--- src/rtl/dp_pkg.sv ---
// Shared definitions for the dot-product read sequencer.
// Holds the FSM state encoding, the default word/address widths and the
// accumulator width derivation used by dot_product_ctrl and dp_mac.
package dp_pkg;

  localparam int DATA_WIDTH_DEF = 8;
  localparam int ADDR_WIDTH_DEF = 4;

  // Sum of 2**aw products of two dw-bit words fits in 2*dw+aw bits.
  function automatic int acc_width(input int dw, input int aw);
    return 2 * dw + aw;
  endfunction

  localparam int ACC_WIDTH_DEF = acc_width(DATA_WIDTH_DEF, ADDR_WIDTH_DEF);

  typedef enum logic [1:0] {
    IDLE  = 2'd0,
    ISSUE = 2'd1,
    DRAIN = 2'd2,
    DONE  = 2'd3
  } state_t;

endpackage

--- src/rtl/dp_mac.sv ---
// Registered unsigned multiply-accumulate.
// Ports:
//   clk, rst_n : clock, asynchronous active-low reset
//   clr        : synchronous clear of the accumulator (has priority over en)
//   en         : add a*b into the accumulator on this edge
//   a, b       : unsigned operands
//   sum        : accumulator plus the current product (the value loaded when en=1)
module dp_mac
  import dp_pkg::*;
#(
  parameter int DATA_WIDTH = DATA_WIDTH_DEF,
  parameter int ACC_WIDTH  = ACC_WIDTH_DEF
) (
  input  logic                  clk,
  input  logic                  rst_n,
  input  logic                  clr,
  input  logic                  en,
  input  logic [DATA_WIDTH-1:0] a,
  input  logic [DATA_WIDTH-1:0] b,
  output logic [ACC_WIDTH-1:0]  sum
);

  logic [2*DATA_WIDTH-1:0] prod;
  logic [ACC_WIDTH-1:0]    acc;

  assign prod = a * b;
  assign sum  = acc + ACC_WIDTH'(prod);

  always_ff @(posedge clk or negedge rst_n) begin
    if (!rst_n) begin
      acc <= '0;
    end else if (clr) begin
      acc <= '0;
    end else if (en) begin
      acc <= sum;
    end
  end

endmodule

--- src/rtl/dot_product_ctrl.sv ---
// Dot-product read sequencer for two registered-read memories (A and B).
// Issues paired read addresses, absorbs the one-cycle read latency,
// accumulates the products and returns the sum over a valid/ready handshake.
// Ports:
//   clk, rst_n                       : clock, asynchronous active-low reset
//   start, len, a_base, b_base       : request (sampled only in IDLE)
//   busy                             : not in IDLE
//   err                              : one-cycle pulse on start with illegal len
//   a_read_en/a_read_address/a_data  : memory A read port
//   b_read_en/b_read_address/b_data  : memory B read port
//   result/result_valid/result_ready : result handshake
module dot_product_ctrl
  import dp_pkg::*;
#(
  parameter int DATA_WIDTH = DATA_WIDTH_DEF,
  parameter int ADDR_WIDTH = ADDR_WIDTH_DEF,
  parameter int ACC_WIDTH  = acc_width(DATA_WIDTH, ADDR_WIDTH)
) (
  input  logic                  clk,
  input  logic                  rst_n,
  input  logic                  start,
  input  logic [ADDR_WIDTH:0]   len,
  input  logic [ADDR_WIDTH-1:0] a_base,
  input  logic [ADDR_WIDTH-1:0] b_base,
  output logic                  busy,
  output logic                  err,
  output logic                  a_read_en,
  output logic [ADDR_WIDTH-1:0] a_read_address,
  input  logic [DATA_WIDTH-1:0] a_data,
  output logic                  b_read_en,
  output logic [ADDR_WIDTH-1:0] b_read_address,
  input  logic [DATA_WIDTH-1:0] b_data,
  output logic [ACC_WIDTH-1:0]  result,
  output logic                  result_valid,
  input  logic                  result_ready
);

  localparam logic [ADDR_WIDTH:0] MAX_LEN = {1'b1, {ADDR_WIDTH{1'b0}}};

  state_t                state;
  logic [ADDR_WIDTH:0]   len_q;
  logic [ADDR_WIDTH:0]   idx;
  logic [ADDR_WIDTH-1:0] a_base_q;
  logic [ADDR_WIDTH-1:0] b_base_q;
  logic                  vld_d1;
  logic                  len_ok;
  logic                  acc_clr;
  logic [ACC_WIDTH-1:0]  mac_sum;

  assign len_ok  = (len != '0) && (len <= MAX_LEN);
  assign acc_clr = (state == IDLE) && start && len_ok;

  // Read data arrives one cycle after the enable; vld_d1 qualifies it.
  always_ff @(posedge clk or negedge rst_n) begin
    if (!rst_n) begin
      vld_d1 <= 1'b0;
    end else begin
      vld_d1 <= a_read_en;
    end
  end

  dp_mac #(
    .DATA_WIDTH (DATA_WIDTH),
    .ACC_WIDTH  (ACC_WIDTH)
  ) u_mac (
    .clk   (clk),
    .rst_n (rst_n),
    .clr   (acc_clr),
    .en    (vld_d1),
    .a     (a_data),
    .b     (b_data),
    .sum   (mac_sum)
  );

  // idx holds the index of the next element to issue; element 0 is issued
  // straight from the IDLE transition so the first read overlaps ISSUE entry.
  always_ff @(posedge clk or negedge rst_n) begin
    if (!rst_n) begin
      state          <= IDLE;
      busy           <= 1'b0;
      err            <= 1'b0;
      a_read_en      <= 1'b0;
      b_read_en      <= 1'b0;
      a_read_address <= '0;
      b_read_address <= '0;
      result         <= '0;
      result_valid   <= 1'b0;
      len_q          <= '0;
      idx            <= '0;
      a_base_q       <= '0;
      b_base_q       <= '0;
    end else begin
      err <= 1'b0;
      case (state)
        IDLE: begin
          if (start) begin
            if (len_ok) begin
              len_q          <= len;
              a_base_q       <= a_base;
              b_base_q       <= b_base;
              idx            <= {{ADDR_WIDTH{1'b0}}, 1'b1};
              a_read_en      <= 1'b1;
              b_read_en      <= 1'b1;
              a_read_address <= a_base;
              b_read_address <= b_base;
              busy           <= 1'b1;
              state          <= ISSUE;
            end else begin
              err <= 1'b1;
            end
          end
        end
        ISSUE: begin
          if (idx == len_q) begin
            a_read_en <= 1'b0;
            b_read_en <= 1'b0;
            state     <= DRAIN;
          end else begin
            // Address adds truncate to ADDR_WIDTH, giving modulo-depth wrap.
            a_read_address <= a_base_q + idx[ADDR_WIDTH-1:0];
            b_read_address <= b_base_q + idx[ADDR_WIDTH-1:0];
            idx            <= idx + 1'b1;
          end
        end
        DRAIN: begin
          // The last product is still in flight; take the sum including it.
          result       <= mac_sum;
          result_valid <= 1'b1;
          state        <= DONE;
        end
        DONE: begin
          if (result_ready) begin
            result_valid <= 1'b0;
            busy         <= 1'b0;
            state        <= IDLE;
          end
        end
        default: state <= IDLE;
      endcase
    end
  end

endmodule

--- config.mk ---
export PLATFORM = ihp-sg13g2
export DESIGN_NAME = dot_product_ctrl
export DESIGN_NICKNAME = d
export VERILOG_FILES = /design/src/rtl/dp_pkg.sv /design/src/rtl/dp_mac.sv /design/src/rtl/dot_product_ctrl.sv
export SDC_FILE = /design/constraint.sdc
export NUM_CORES = 1
export LEC_CHECK = 0
export BUFFER_PORTS_ARGS = -buffer_cell sg13g2_buf_4
export CAP_MARGIN = 20
export CORE_UTILIZATION = 35
export DETAILED_ROUTE_END_ITERATION = 8
export GPL_ROUTABILITY_DRIVEN = 0
export SYNTH_ARGS = -nofsm -noshare
export SYNTH_HDL_FRONTEND = slang
export SYNTH_SLANG_ARGS = --single-unit
export TNS_END_PERCENT = 50
--- constraint.sdc ---
create_clock -name clk -period 3 [get_ports clk]
set_clock_uncertainty 0.15 [all_clocks]
set_input_delay 0.15 -clock clk [delete_from_list [all_inputs] [get_ports clk]]
set_output_delay 0.15 -clock clk [all_outputs]
set_load 0.01 [all_outputs]
# Word level (Yosys, flattened, before mapping)

Index checks and enable logic that the tools add are counted.

Multiply operators: 1
Add/sub/neg operators: 4
Reduce and logical (&&, ||, !) cells: 15
Eq/ne operators: 9
Multiplexer cells: 29
$lt $le $gt $ge: 1

Operator list:

| cell                                                            | count |
|---|---|
| 20-bit two-way mux                                              | 2 |
| 4-bit two-way mux                                               | 6 |
| 20-bit by 16-bit adder with 20-bit output                       | 1 |
| 8-bit by 8-bit multiplier with 16-bit output                    | 1 |
| 4-bit case mux with 2 select lines                              | 2 |
| 4-bit AND reduction                                             | 4 |
| 5-bit two-way mux                                               | 3 |
| 2-bit != test, second input constant                            | 5 |
| 5-bit case mux with 2 select lines                              | 1 |
| 4-bit adder                                                     | 2 |
| 2-bit two-way mux                                               | 4 |
| 2-bit case mux with 4 select lines                              | 1 |
| 2-bit nonzero test                                              | 4 |
| 1-bit two-way mux                                               | 7 |
| 1-bit case mux with 2 select lines                              | 3 |
| 5-bit by 1-bit adder with 5-bit output, second input constant   | 1 |
| 5-bit == test                                                   | 1 |
| 5-bit <= comparator, second input constant                      | 1 |
| 5-bit nonzero test                                              | 1 |
| 2-bit == test, second input constant                            | 2 |
| 1-bit logical AND                                               | 3 |
| 3-bit AND reduction                                             | 1 |
| 2-bit by 1-bit == test with 1-bit output, second input constant | 1 |
| 2-bit zero test                                                 | 1 |
| 2-bit AND reduction                                             | 1 |

Flip-flop bits (word level): 73
Output and inout bits: 33
Word-level logic and storage cells: 73
Bits of input ports: 33

# Logic depth before layout (Yosys ltp)

Gate-level depths: netlist of the first run.

Depth in word-level cells: 5
Depth in mapped cells: 24
Gate-level depth less buffers: 18

# By module

Synthesis of the first run repeated with hierarchy kept, for this count alone.

Cell total of the unflattened synthesis: 1000
Area, all modules: 13663.3 um^2

Modules (own cells, without submodules):

| module           | times used | area an instance (um^2) | cells an instance |
|---|---|---|---|
| dp_mac           | 1          | 9116.5                  | 794 |
| dot_product_ctrl | 1          | 4546.8                  | 206 |

# Worst setup path after synthesis of the first run

Ideal clock, no wire load.

Path type: input to register
Start: input port a_data[4]
End: register u_mac.acc[19]
Path slack: 0.025 ns
Cell stages on the path: 23
Data required time: 2.729 ns
Data arrival time: 2.705 ns
Buffers on the path: 6
Library setup time: 0.121 ns
Cell sequence: buf_4 buf_4 nand2_1 xnor2_1 xnor2_1 buf_1 a21oi_1 or3_1 a221oi_1 buf_1 mux2_1 a22oi_1 nand2_1 a221oi_1 a21o_1 nand4_1 buf_4 o21ai_1 and2_1 a221oi_1 buf_4 or3_1 a21oi_2

Longest elaborated chain between the ends: 4

Ends and longest elaborated chain:

| what                                         | line                   | RTL |
|---|---|---|
| start, declared                              | dot_product_ctrl.sv:29 | `input logic [DATA_WIDTH-1:0] a_data,` |
| 8-bit by 8-bit multiplier with 16-bit output | dp_mac.sv:26           | `assign prod = a * b;` |
| 20-bit by 16-bit adder with 20-bit output    | dp_mac.sv:27           | `assign sum = acc + ACC_WIDTH'(prod);` |
| 20-bit two-way mux                           | dp_mac.sv:34           | `end else if (en) begin` |
| 20-bit two-way mux                           | dp_mac.sv:32           | `end else if (clr) begin` |
| end signal, assigned                         | dp_mac.sv:35           | `acc <= sum;` |
| end, declared                                | dp_mac.sv:24           | `logic [ACC_WIDTH-1:0] acc;` |

No other way between the ends. The select of a mux whose other input is x is not followed.
A chain may end at the register's enable or synchronous reset.

# Worst setup path after layout of the first run

Start: register u_mac.acc[8]
End: register result[19]

Longest elaborated chain between the ends: 1

Ends and longest elaborated chain:

| what                                      | line                    | RTL |
|---|---|---|
| 20-bit by 16-bit adder with 20-bit output | dp_mac.sv:27            |  |
| end signal, assigned                      | dot_product_ctrl.sv:127 | `result <= mac_sum;` |
| end, declared                             | dot_product_ctrl.sv:33  | `output logic [ACC_WIDTH-1:0] result,` |

No other way between the ends.

==> flow_summary.ini, run 1 <==
[worst_setup_path]
cp_slowest_stage_delay_ns = 0.26
setup.worst_path.class = register to register
critPathMaxFanout = 6
critPathBufInv = 3
critPathSlowestCell = a221oi_1
cp_common_cell = xnor2_1
cp-start-kind = register
cp.required_ns = 3.00
critical_path.cell_chain = and3_1, xnor2_1, xor2_1, a21oi_1, a22oi_1, xnor2_1, xnor2_1, mux2_1, a21o_1, o21ai_1, o21ai_1, nand4_1, buf_2, nand3_1, and2_1, a221oi_1, buf_2, buf_1, or2_1, nand4_1
end_kind = register
crit_family = compound AO/OA/AOI/OAI gates
worstPathArrival_ns = 3.12

[grt]
grt_max_degree = 17
grt_util_all_layers_pct = 6.88
antenna_found_initial = 0
grt_pass1_vias = 7178
overflow = 0
grt_pass1_wl_um = 43500

[synth]
synth.ff_latch_count = 73
yosys.area.top_type_share_pct = 27.5
yosysTopAreaCell = dfrbpq_1
synth_top_flop_cell = dfrbpq_1
synthesis.area_mm2 = 0.0130
yosysMostFrequentCell = nand2_1
syn-num-nets = 1013
yosysUniqueCellTypes = 37
synth_common_cells = nand2_1, xnor2_1, nor2_1, o21ai_1, a21oi_1
seq_area_frac_synth_pct = 27.5
syn_inst = 980
synth.avg_cell_area_um2 = 13.2
ys_top_cells_by_area = dfrbpq_1, xnor2_1, nand2_1, o21ai_1, a21oi_1
ys_warn_count = 1

[place]
hpwlAfterDp_um = 21900
io_buffers = 65
dp.cells = 1261

[sta]
fmax_mhz = 321
final-hold-violation-count = 0
max_slew_margin_pct = 87.2
rsz0062_at_grt = true
whs_ns = 0.110
setup_violations = 6
setup_ws_ns = -0.114
finalCritPeriodShare_pct = 104
maxSlewViolCount = 0
worst_pin_slew_ns = 0.322
layout_min_cycle_time_ns = 3.11
drv_fanout = 1

[clock_tree]
ctsHtreeMaxLevel = 4
cts_made_buffers = 17
clock_sinks = 73
clk_latency_ns = 0.29
tritoncts = done
clk_pin_slew_worst_paths_ns = 0.03
clockBufferDepth = 2
cts_root_buf = buf_8

[floorplan]
core_mm2 = 0.0363
die_h_um = 228
io_pins = 66
initial_core_util_pct = 35.8
rows = 50
die-area_mm2 = 0.0518
tap_cells = 0
die_w_um = 228

[power_and_ir_drop]
vdd_ir_drop_max_mv = 21.0
powerDensity_mw_per_mm2 = 494
p_leak_nw = 1340

[cells_and_area]
area_growth_pct = 26.4
fin_cells = 1314
antenna_cells = 0
drive_above_1_share_pct = 11.3
fin_nets = 1342

[detailed_routing]
wirelength_um = 26500
vias_per_cell = 5.49
via_count = 7210
dr.pass1.iters = 5
ant_nets = 0
wl_per_cell_um = 20.1
drc = 0
first_iter_violations = 310

[run_status]
violations = max-fanout violations, negative setup slack
outcome = finished with violations

[min_path]
min_path_type = register to register

[job]
drv_cap = 0
-- state kept, by name, indices dropped and copies added (netlist names) --
name / flops
result: 20
u_mac.acc: 20
idx: 5
len_q: 5
a_base_q: 4
a_read_address: 4
b_base_q: 4
b_read_address: 4
state: 2
b_read_en: 1
busy: 1
err: 1
result_valid: 1
vld_d1: 1
-- where the power goes --
group / internal [mW] / total, mW / switching (mW)
Clock: 0.803 / 1.13 / 0.326
Sequential: 2.04 / 2.31 / 0.267
Combinational: 2.22 / 4.67 / 2.45
Total: 5.06 / 8.11 / 3.04
-- path summary, 6_finish.rpt --
kind	cells after the start	slack (ns)	startpoint	end
max in group asynchronous	5	1.64	rst_n	u_mac.acc[4]
worst max register to register	20	-0.11	u_mac.acc[8]	result[19]
min in group asynchronous	2	0.31	rst_n	a_read_address[2]
worst min register to register	0	0.11	b_read_en	vld_d1
worst max-delay path	20	-0.11	u_mac.acc[8]	result[19]
worst min-delay path	0	0.11	b_read_en	vld_d1
-- cell families after synthesis --
| logic type | after synthesis | synth area share [%] |
|---|---|---|
| AOI/OAI and AO/OA | 214 | 16.1 |
| xor gates and xnor gates | 152 | 17.0 |
| buffers and inverters | 110 | 9.13 |
| DFF | 73 | 27.5 |
| muxes | 27 | 3.77 |
| and+or+nand+nor | 404 | 26.4 |
-- cells in the final DEF (no fill, tap or decap), drive strengths merged, types with 8 or more instances in the layout --
master         n
buf          388
xor2          50
a21oi         87
o21ai         86
and2          21
nor3          20
inv           39
a21o          15
or2           16
xnor2        102
nand4         16
dfrbpq        73
nor2          86
nor2b         23
nand2b        18
dlygate4sd3   17
nand2        135
a221oi         8
mux2          27
nand3         42
a22oi         18
-- cell type report --
cell class,instances,area (um^2)
clock buffers,17,749
clock inverters,7,38.1
fillers,2253,19900
inverters,32,176
multi-input cells,797,8250
flip-flops and latches,73,3580
repair buffers,388,3620
-- stage by stage --
step	utilization (%)	power [mW]	cell area, um^2	TNS, ns	setup slack, ns
2_1_floorplan	-	5.36	13000	0	0.0245
3_3_place_gp	41.9	6.74	15200	-1.03	-0.227
3_5_place_dp	41.9	6.85	15200	-2.13	-0.384
4_1_cts	45.0	8.08	16300	-0.147	-0.0657
5_1_grt	45.2	8.76	16400	-2.39	-0.365
6_report	45.2	8.11	16400	-0.414	-0.114
-- repair_timing --
item / 4_1_cts / 5_1_grt
endpoints found under the hold margin: 27 / 0
setup buffers: 7 / 9
pin swaps: 8 / 15
hold buffers: 17 / 0
setup endpoints to repair: 6 / 17
resized for setup: 5 / 9
-- metal layers --
metal,vias up,share of wire (%),GRT usage (%),routed length (um)
Metal1,3994,-,-,-
Metal2,3099,56,17.9,14900
Metal3,117,41,10.3,10900
Metal4,0,2.6,0.127,687
Metal5,-,0,0,0
No activity file was read; power rests on OpenSTA's default activity.
==> inputs of run 2 (changes only) <==
--- a/config.mk
+++ b/config.mk
@@ -7,9 +7,11 @@
 export LEC_CHECK = 0
 export BUFFER_PORTS_ARGS = -buffer_cell sg13g2_buf_4
 export CAP_MARGIN = 20
-export CORE_UTILIZATION = 35
+export CORE_UTILIZATION = 56
 export DETAILED_ROUTE_END_ITERATION = 8
 export GPL_ROUTABILITY_DRIVEN = 0
+export GPL_TIMING_DRIVEN = 1
+export PLACE_DENSITY = 0.79
 export SYNTH_ARGS = -nofsm -noshare
 export SYNTH_HDL_FRONTEND = slang
 export SYNTH_SLANG_ARGS = --single-unit
==> run 2 against run 1 <==
- the flow still finishes with violations (max-fanout violations, negative setup slack)
- worst hold slack better by 0.010 ns
- final area down 2.2%
- setup slack got worse by 0.036 ns
- critical path depth rose by 3
- sequential power about the same
- total power increased by 1.2%
- non-clock buffer count fell by 50
- die area decreased by 32%
- largest cell class unchanged
- largest power group unchanged
==> flow_summary.ini, run 2 (synthesis gave the netlist of run 1 again) <==
[run_status]
outcome = finished with violations
violations = max-fanout violations, negative setup slack

[cells_and_area]
fin_cells = 1264
fillers = 1062
layout_commonest_cell = buf_1
area_growth_pct = 23.6
drive_above_1_share_pct = 11.0
final_cell_mix = buf_1, nand2_1, xnor2_1
reg_top3 = result (20), u_mac.acc (20)
fin_nets = 1292
multiInputGateArea_mm2 = 0.00824
seq_area_mm2 = 0.00358
antenna_cells = 0
finalInstanceArea_mm2 = 0.0160

[clock_tree]
clock_sinks = 73
clockBufferDepth = 2
cts_made_buffers = 17
tritoncts = done
clk_pin_slew_worst_paths_ns = 0.03
clk_latency_ns = 0.29
ctsHtreeMaxLevel = 4
cts_root_buf = buf_8

[sta]
rsz0062_at_grt = true
final-hold-violation-count = 0
whs_ns = 0.120
maxSlewViolCount = 0
drv_fanout = 1
setup_ws_ns = -0.150
setup_violations = 7
fin_tns_setup_ns = -0.863
layout_min_cycle_time_ns = 3.15
worst_pin_slew_ns = 0.319
max_slew_margin_pct = 87.3
finalCritPeriodShare_pct = 105
fmax_mhz = 317

[power_and_ir_drop]
vdd_ir_drop_max_mv = 12.2
p_leak_nw = 515
powerDensity_mw_per_mm2 = 511

[worst_setup_path]
critical_path.cell_chain = a21oi_1, o21ai_1, xor2_1, xnor2_1, xnor2_1, buf_1, a21o_1, a221oi_1, buf_2, a21oi_2, o21ai_1, a221oi_1, buf_2, o21ai_1, nand4_1, buf_2, o21ai_1, and2_1, a221oi_1, buf_2, buf_1, or3_1, a21oi_2
crit_family = compound AO/OA/AOI/OAI gates
cp-start-kind = register
critPathMaxFanout = 7
cp.required_ns = 3.01
setup.worst_path.class = register to register
critPathBufInv = 6
worstPathArrival_ns = 3.16
cp_slowest_stage_delay_ns = 0.20
end_kind = register
critPathSlowestCell = dfrbpq_1

[detailed_routing]
first_iter_violations = 377
ant_nets = 0
dr.pass1.iters = 5
vias_per_cell = 5.89
drc = 0
wirelength_um = 26400
metal2Wirelength_um = 14600
wl_per_cell_um = 20.9
via_count = 7449
wl_metal4_um = 1510
metal3_length_um = 10200

[place]
hpwlAfterDp_um = 20000
place_area_mm2 = 0.0148
pre_cts_ws_ns = -0.260
io_buffers = 65
dp.cells = 1198

[grt]
grt_util_all_layers_pct = 10.2
antenna_found_initial = 0
overflow = 0
grt_pass1_vias = 7259
grt_max_degree = 17
grt_pass1_wl_um = 43900

[floorplan]
die-area_mm2 = 0.0351
die_w_um = 187
rows = 39
die_h_um = 187
core_mm2 = 0.0224
initial_core_util_pct = 58.1
tap_cells = 0
io_pins = 66

[min_path]
min_path_type = register to register

[job]
drv_cap = 0
run 2: final timing paths:
| check | from | endpoint | depth (start not counted) | slack (ns) |
|---|---|---|---|---|
| worst max-delay path | u_mac.acc[4] | u_mac.acc[19] | 23 | -0.15 |
| worst min-delay path | b_read_en | vld_d1 | 0 | 0.12 |
| max in group asynchronous | rst_n | u_mac.acc[4] | 5 | 1.68 |
| worst min register to register | b_read_en | vld_d1 | 0 | 0.12 |
| min in group asynchronous | rst_n | result[9] | 2 | 0.29 |
| worst max register to register | u_mac.acc[4] | u_mac.acc[19] | 23 | -0.15 |
run 2: layer usage:
layer   track usage [%]  vias to the layer above  share of wire, %
Metal4           0.0630                        6               5.7
Metal1                -                     3903                 -
Metal3             14.0                      258                39
Metal2             28.2                     3282                55
Metal5                0                        -             0.072
run 2: layout make-up:
| type | count | share of cell area (%) |
|---|---|---|
| sequential | 73 | 22.3 |
| multi-input combinational | 797 | 51.3 |
| timing repair buffer | 338 | 20.4 |
| inverter | 32 | 1.10 |
| clock inverter | 7 | 0.237 |
| clock buffer | 17 | 4.67 |
run 2: stage by stage:
step                      utilization (%)  total power [mW]
final                                71.8              8.20
after global routing                 71.8              8.85
after CTS                            71.6              8.07
after detailed placement             66.0              6.64
after global placement               66.0              6.51
after floorplan                         -              5.36
run 2: what timing repair did:
action | in CTS | in global routing
setup buffers | 23 | 15
resized for setup | 4 | 6
endpoints found under the setup margin | 6 | 19
endpoints found under the hold margin | 27 | 0
pin swaps | 18 | 23
hold buffers | 17 | 0
run 2: power breakdown:
| group | switching, mW | total (mW) | internal (mW) |
|---|---|---|---|
| registers | 0.278 | 2.32 | 2.04 |
| logic | 2.52 | 4.76 | 2.24 |
| clock network | 0.327 | 1.13 | 0.803 |
==> inputs of run 3 (changes only) <==
--- a/config.mk
+++ b/config.mk
@@ -7,11 +7,11 @@
 export LEC_CHECK = 0
 export BUFFER_PORTS_ARGS = -buffer_cell sg13g2_buf_4
 export CAP_MARGIN = 20
-export CORE_UTILIZATION = 56
+export CORE_UTILIZATION = 62
 export DETAILED_ROUTE_END_ITERATION = 8
 export GPL_ROUTABILITY_DRIVEN = 0
 export GPL_TIMING_DRIVEN = 1
-export PLACE_DENSITY = 0.79
+export PLACE_DENSITY = 0.83
 export SYNTH_ARGS = -nofsm -noshare
 export SYNTH_HDL_FRONTEND = slang
 export SYNTH_SLANG_ARGS = --single-unit
==> constraint.sdc (replaced) <==
create_clock -name clk -period 3.1 [get_ports clk]
set_clock_uncertainty 0.15 [all_clocks]
set_input_delay 0.155 -clock clk [delete_from_list [all_inputs] [get_ports clk]]
set_output_delay 0.155 -clock clk [all_outputs]
set_load 0.01 [all_outputs]
==> run 3 against run 2 <==
- the run still ends with max-fanout violations, negative setup slack unresolved
- largest cell class unchanged
- critical path depth rose by 4
- wire length rose by 6.7%
- worst hold slack got worse by 0.0096 ns
- final area fell by 1.8%
- highest routed layer is now Metal4
- critical endpoint is now result[17]
- critical path type unchanged
- via count rose by 2.2%
==> flow_summary.ini, run 3 (synthesis gave the netlist of run 1 again) <==
[run_status]
outcome = finished with violations
violations = max-fanout violations, negative setup slack

[sta]
maxSlewViolCount = 0
rsz0062_at_grt = true
drv_fanout = 1
max_slew_margin_pct = 85.8
fmax_mhz = 300
fin_tns_setup_ns = -1.40
setup_ws_ns = -0.235
worst_pin_slew_ns = 0.356
setup_violations = 8
finalCritPeriodShare_pct = 108
final-hold-violation-count = 0
layout_min_cycle_time_ns = 3.33

[worst_setup_path]
r2r_end = result[17]
cp.required_ns = 3.12
worstPathArrival_ns = 3.35
worstSetupStartpoint = u_mac.acc[1]
setup.worst_path.class = register to register
ff2ff_setup_slack_ns = -0.23
cp-endpoint = result[17]
end_kind = register
reg2reg_depth = 27
cp-start-kind = register
r2r-start = u_mac.acc[1]
critPathMaxFanout = 7

[floorplan]
tap_cells = 0
rows = 37
die-area_mm2 = 0.0323
io_pins = 66
core_mm2 = 0.0201
die_h_um = 180
initial_core_util_pct = 64.5
die_w_um = 180

[clock_tree]
clk_latency_ns = 0.29
clk_pin_slew_worst_paths_ns = 0.03
ctsHtreeMaxLevel = 4
clockBufferDepth = 2
tritoncts = done
clock_sinks = 73
cts_made_buffers = 17
cts_root_buf = buf_8

[power_and_ir_drop]
power_mw = 8.15
p_leak_nw = 405
powerDensity_mw_per_mm2 = 517
vdd_ir_drop_max_mv = 16.3

[grt]
grt.metal4_usage_pct = 0.643
grt_util_all_layers_pct = 11.7
grtUsagemetal2_pct = 31.7
grt_util_metal3_pct = 16.3
overflow = 0
grt_pass1_vias = 7324
grt_pass1_wl_um = 45100
top_usage_layer = Metal2
antenna_found_initial = 0
grt_max_degree = 17

[detailed_routing]
first_iter_violations = 476
drc = 0
via_count = 7615
dr.pass1.iters = 4
ant_nets = 0
wirelength_um = 28200
wl_per_cell_um = 23.2
vias_per_cell = 6.26

[place]
hpwlAfterDp_um = 19900
io_buffers = 65
dp.cells = 1135
pre_cts_ws_ns = -0.142

[cells_and_area]
reg_top3 = result (20), u_mac.acc (20)
fin_cells = 1216
final_cell_mix = buf_1, nand2_1, xnor2_1
layout_commonest_cell = buf_1
area_growth_pct = 21.3
antenna_cells = 0
drive_above_1_share_pct = 12.3
fin_nets = 1244
final_util_pct = 78.2

[min_path]
min_path_type = register to register

[job]
drv_cap = 0
==> run 3: worst min-delay path by stage <==
stage	startpoint	endpoint	slack, ns	depth (start not counted)
2_1_floorplan	b_read_en	vld_d1	0.08	0
3_3_place_gp	b_read_en	vld_d1	0.1	0
3_5_place_dp	b_read_en	vld_d1	0.1	0
6_report	b_read_en	vld_d1	0.11	0
5_1_grt	b_read_en	vld_d1	0.12	0
4_1_cts	b_read_en	vld_d1	0.10	0
==> run 3: power by group <==
| part | total [mW] | internal (mW) | switching [mW] |
|---|---|---|---|
| clock network | 1.11 | 0.778 | 0.330 |
| logic | 4.79 | 2.23 | 2.56 |
| registers | 2.25 | 1.97 | 0.275 |
==> run 3: layout make-up <==
type,instances,area [um^2]
repair buffers,290,2960
flip-flops and latches,73,3580
clock buffers,17,749
multi-input cells,797,8250
fillers,824,4390
clock inverters,7,38.1
inverters,32,176
==> run 3: what timing repair did <==
item                                    in CTS  in global routing
hold buffers                                17                  0
endpoints found under the setup margin       6                 19
pin swaps                                   13                 41
setup buffers                               30                 22
endpoints found under the hold margin       24                  0
resized for setup                            4                 22
==> run 3: per-layer routing <==
| layer | routed length [um] | part of all wire [%] |
|---|---|---|
| Metal5 | 0 | 0 |
| Metal3 | 11000 | 39 |
| Metal4 | 2170 | 7.7 |
| Metal2 | 15000 | 53 |
==> run 3: stage by stage <==
| step | hold WS, ns | instance area, um^2 |
|---|---|---|
| floorplan | 0.0840 | 13000 |
| global placement | 0.0965 | 14300 |
| detailed placement | 0.0977 | 14300 |
| CTS | 0.104 | 15600 |
| global route | 0.118 | 15800 |
| finish | 0.111 | 15800 |
==> run 3: worst max-delay path, stage by stage (launching register included) <==
cell and delay, ns:
dfrbpq_2 0.21, o21ai_1 0.12, buf_1 0.10, buf_1 0.06, nor2_1 0.03, o21ai_1 0.20
buf_1 0.14, nand3b_1 0.10, a21oi_1 0.09, a21o_1 0.11, a221oi_1 0.06, buf_2 0.12
a21oi_2 0.08, o21ai_1 0.13, a221oi_1 0.20, buf_2 0.14, o21ai_1 0.07, nand4_1 0.06
buf_2 0.10, buf_1 0.07, nand3_1 0.09, and2_1 0.10, a221oi_1 0.17, buf_4 0.17
buf_8 0.09, buf_8 0.06, nand3_1 0.11, nand3_1 0.08
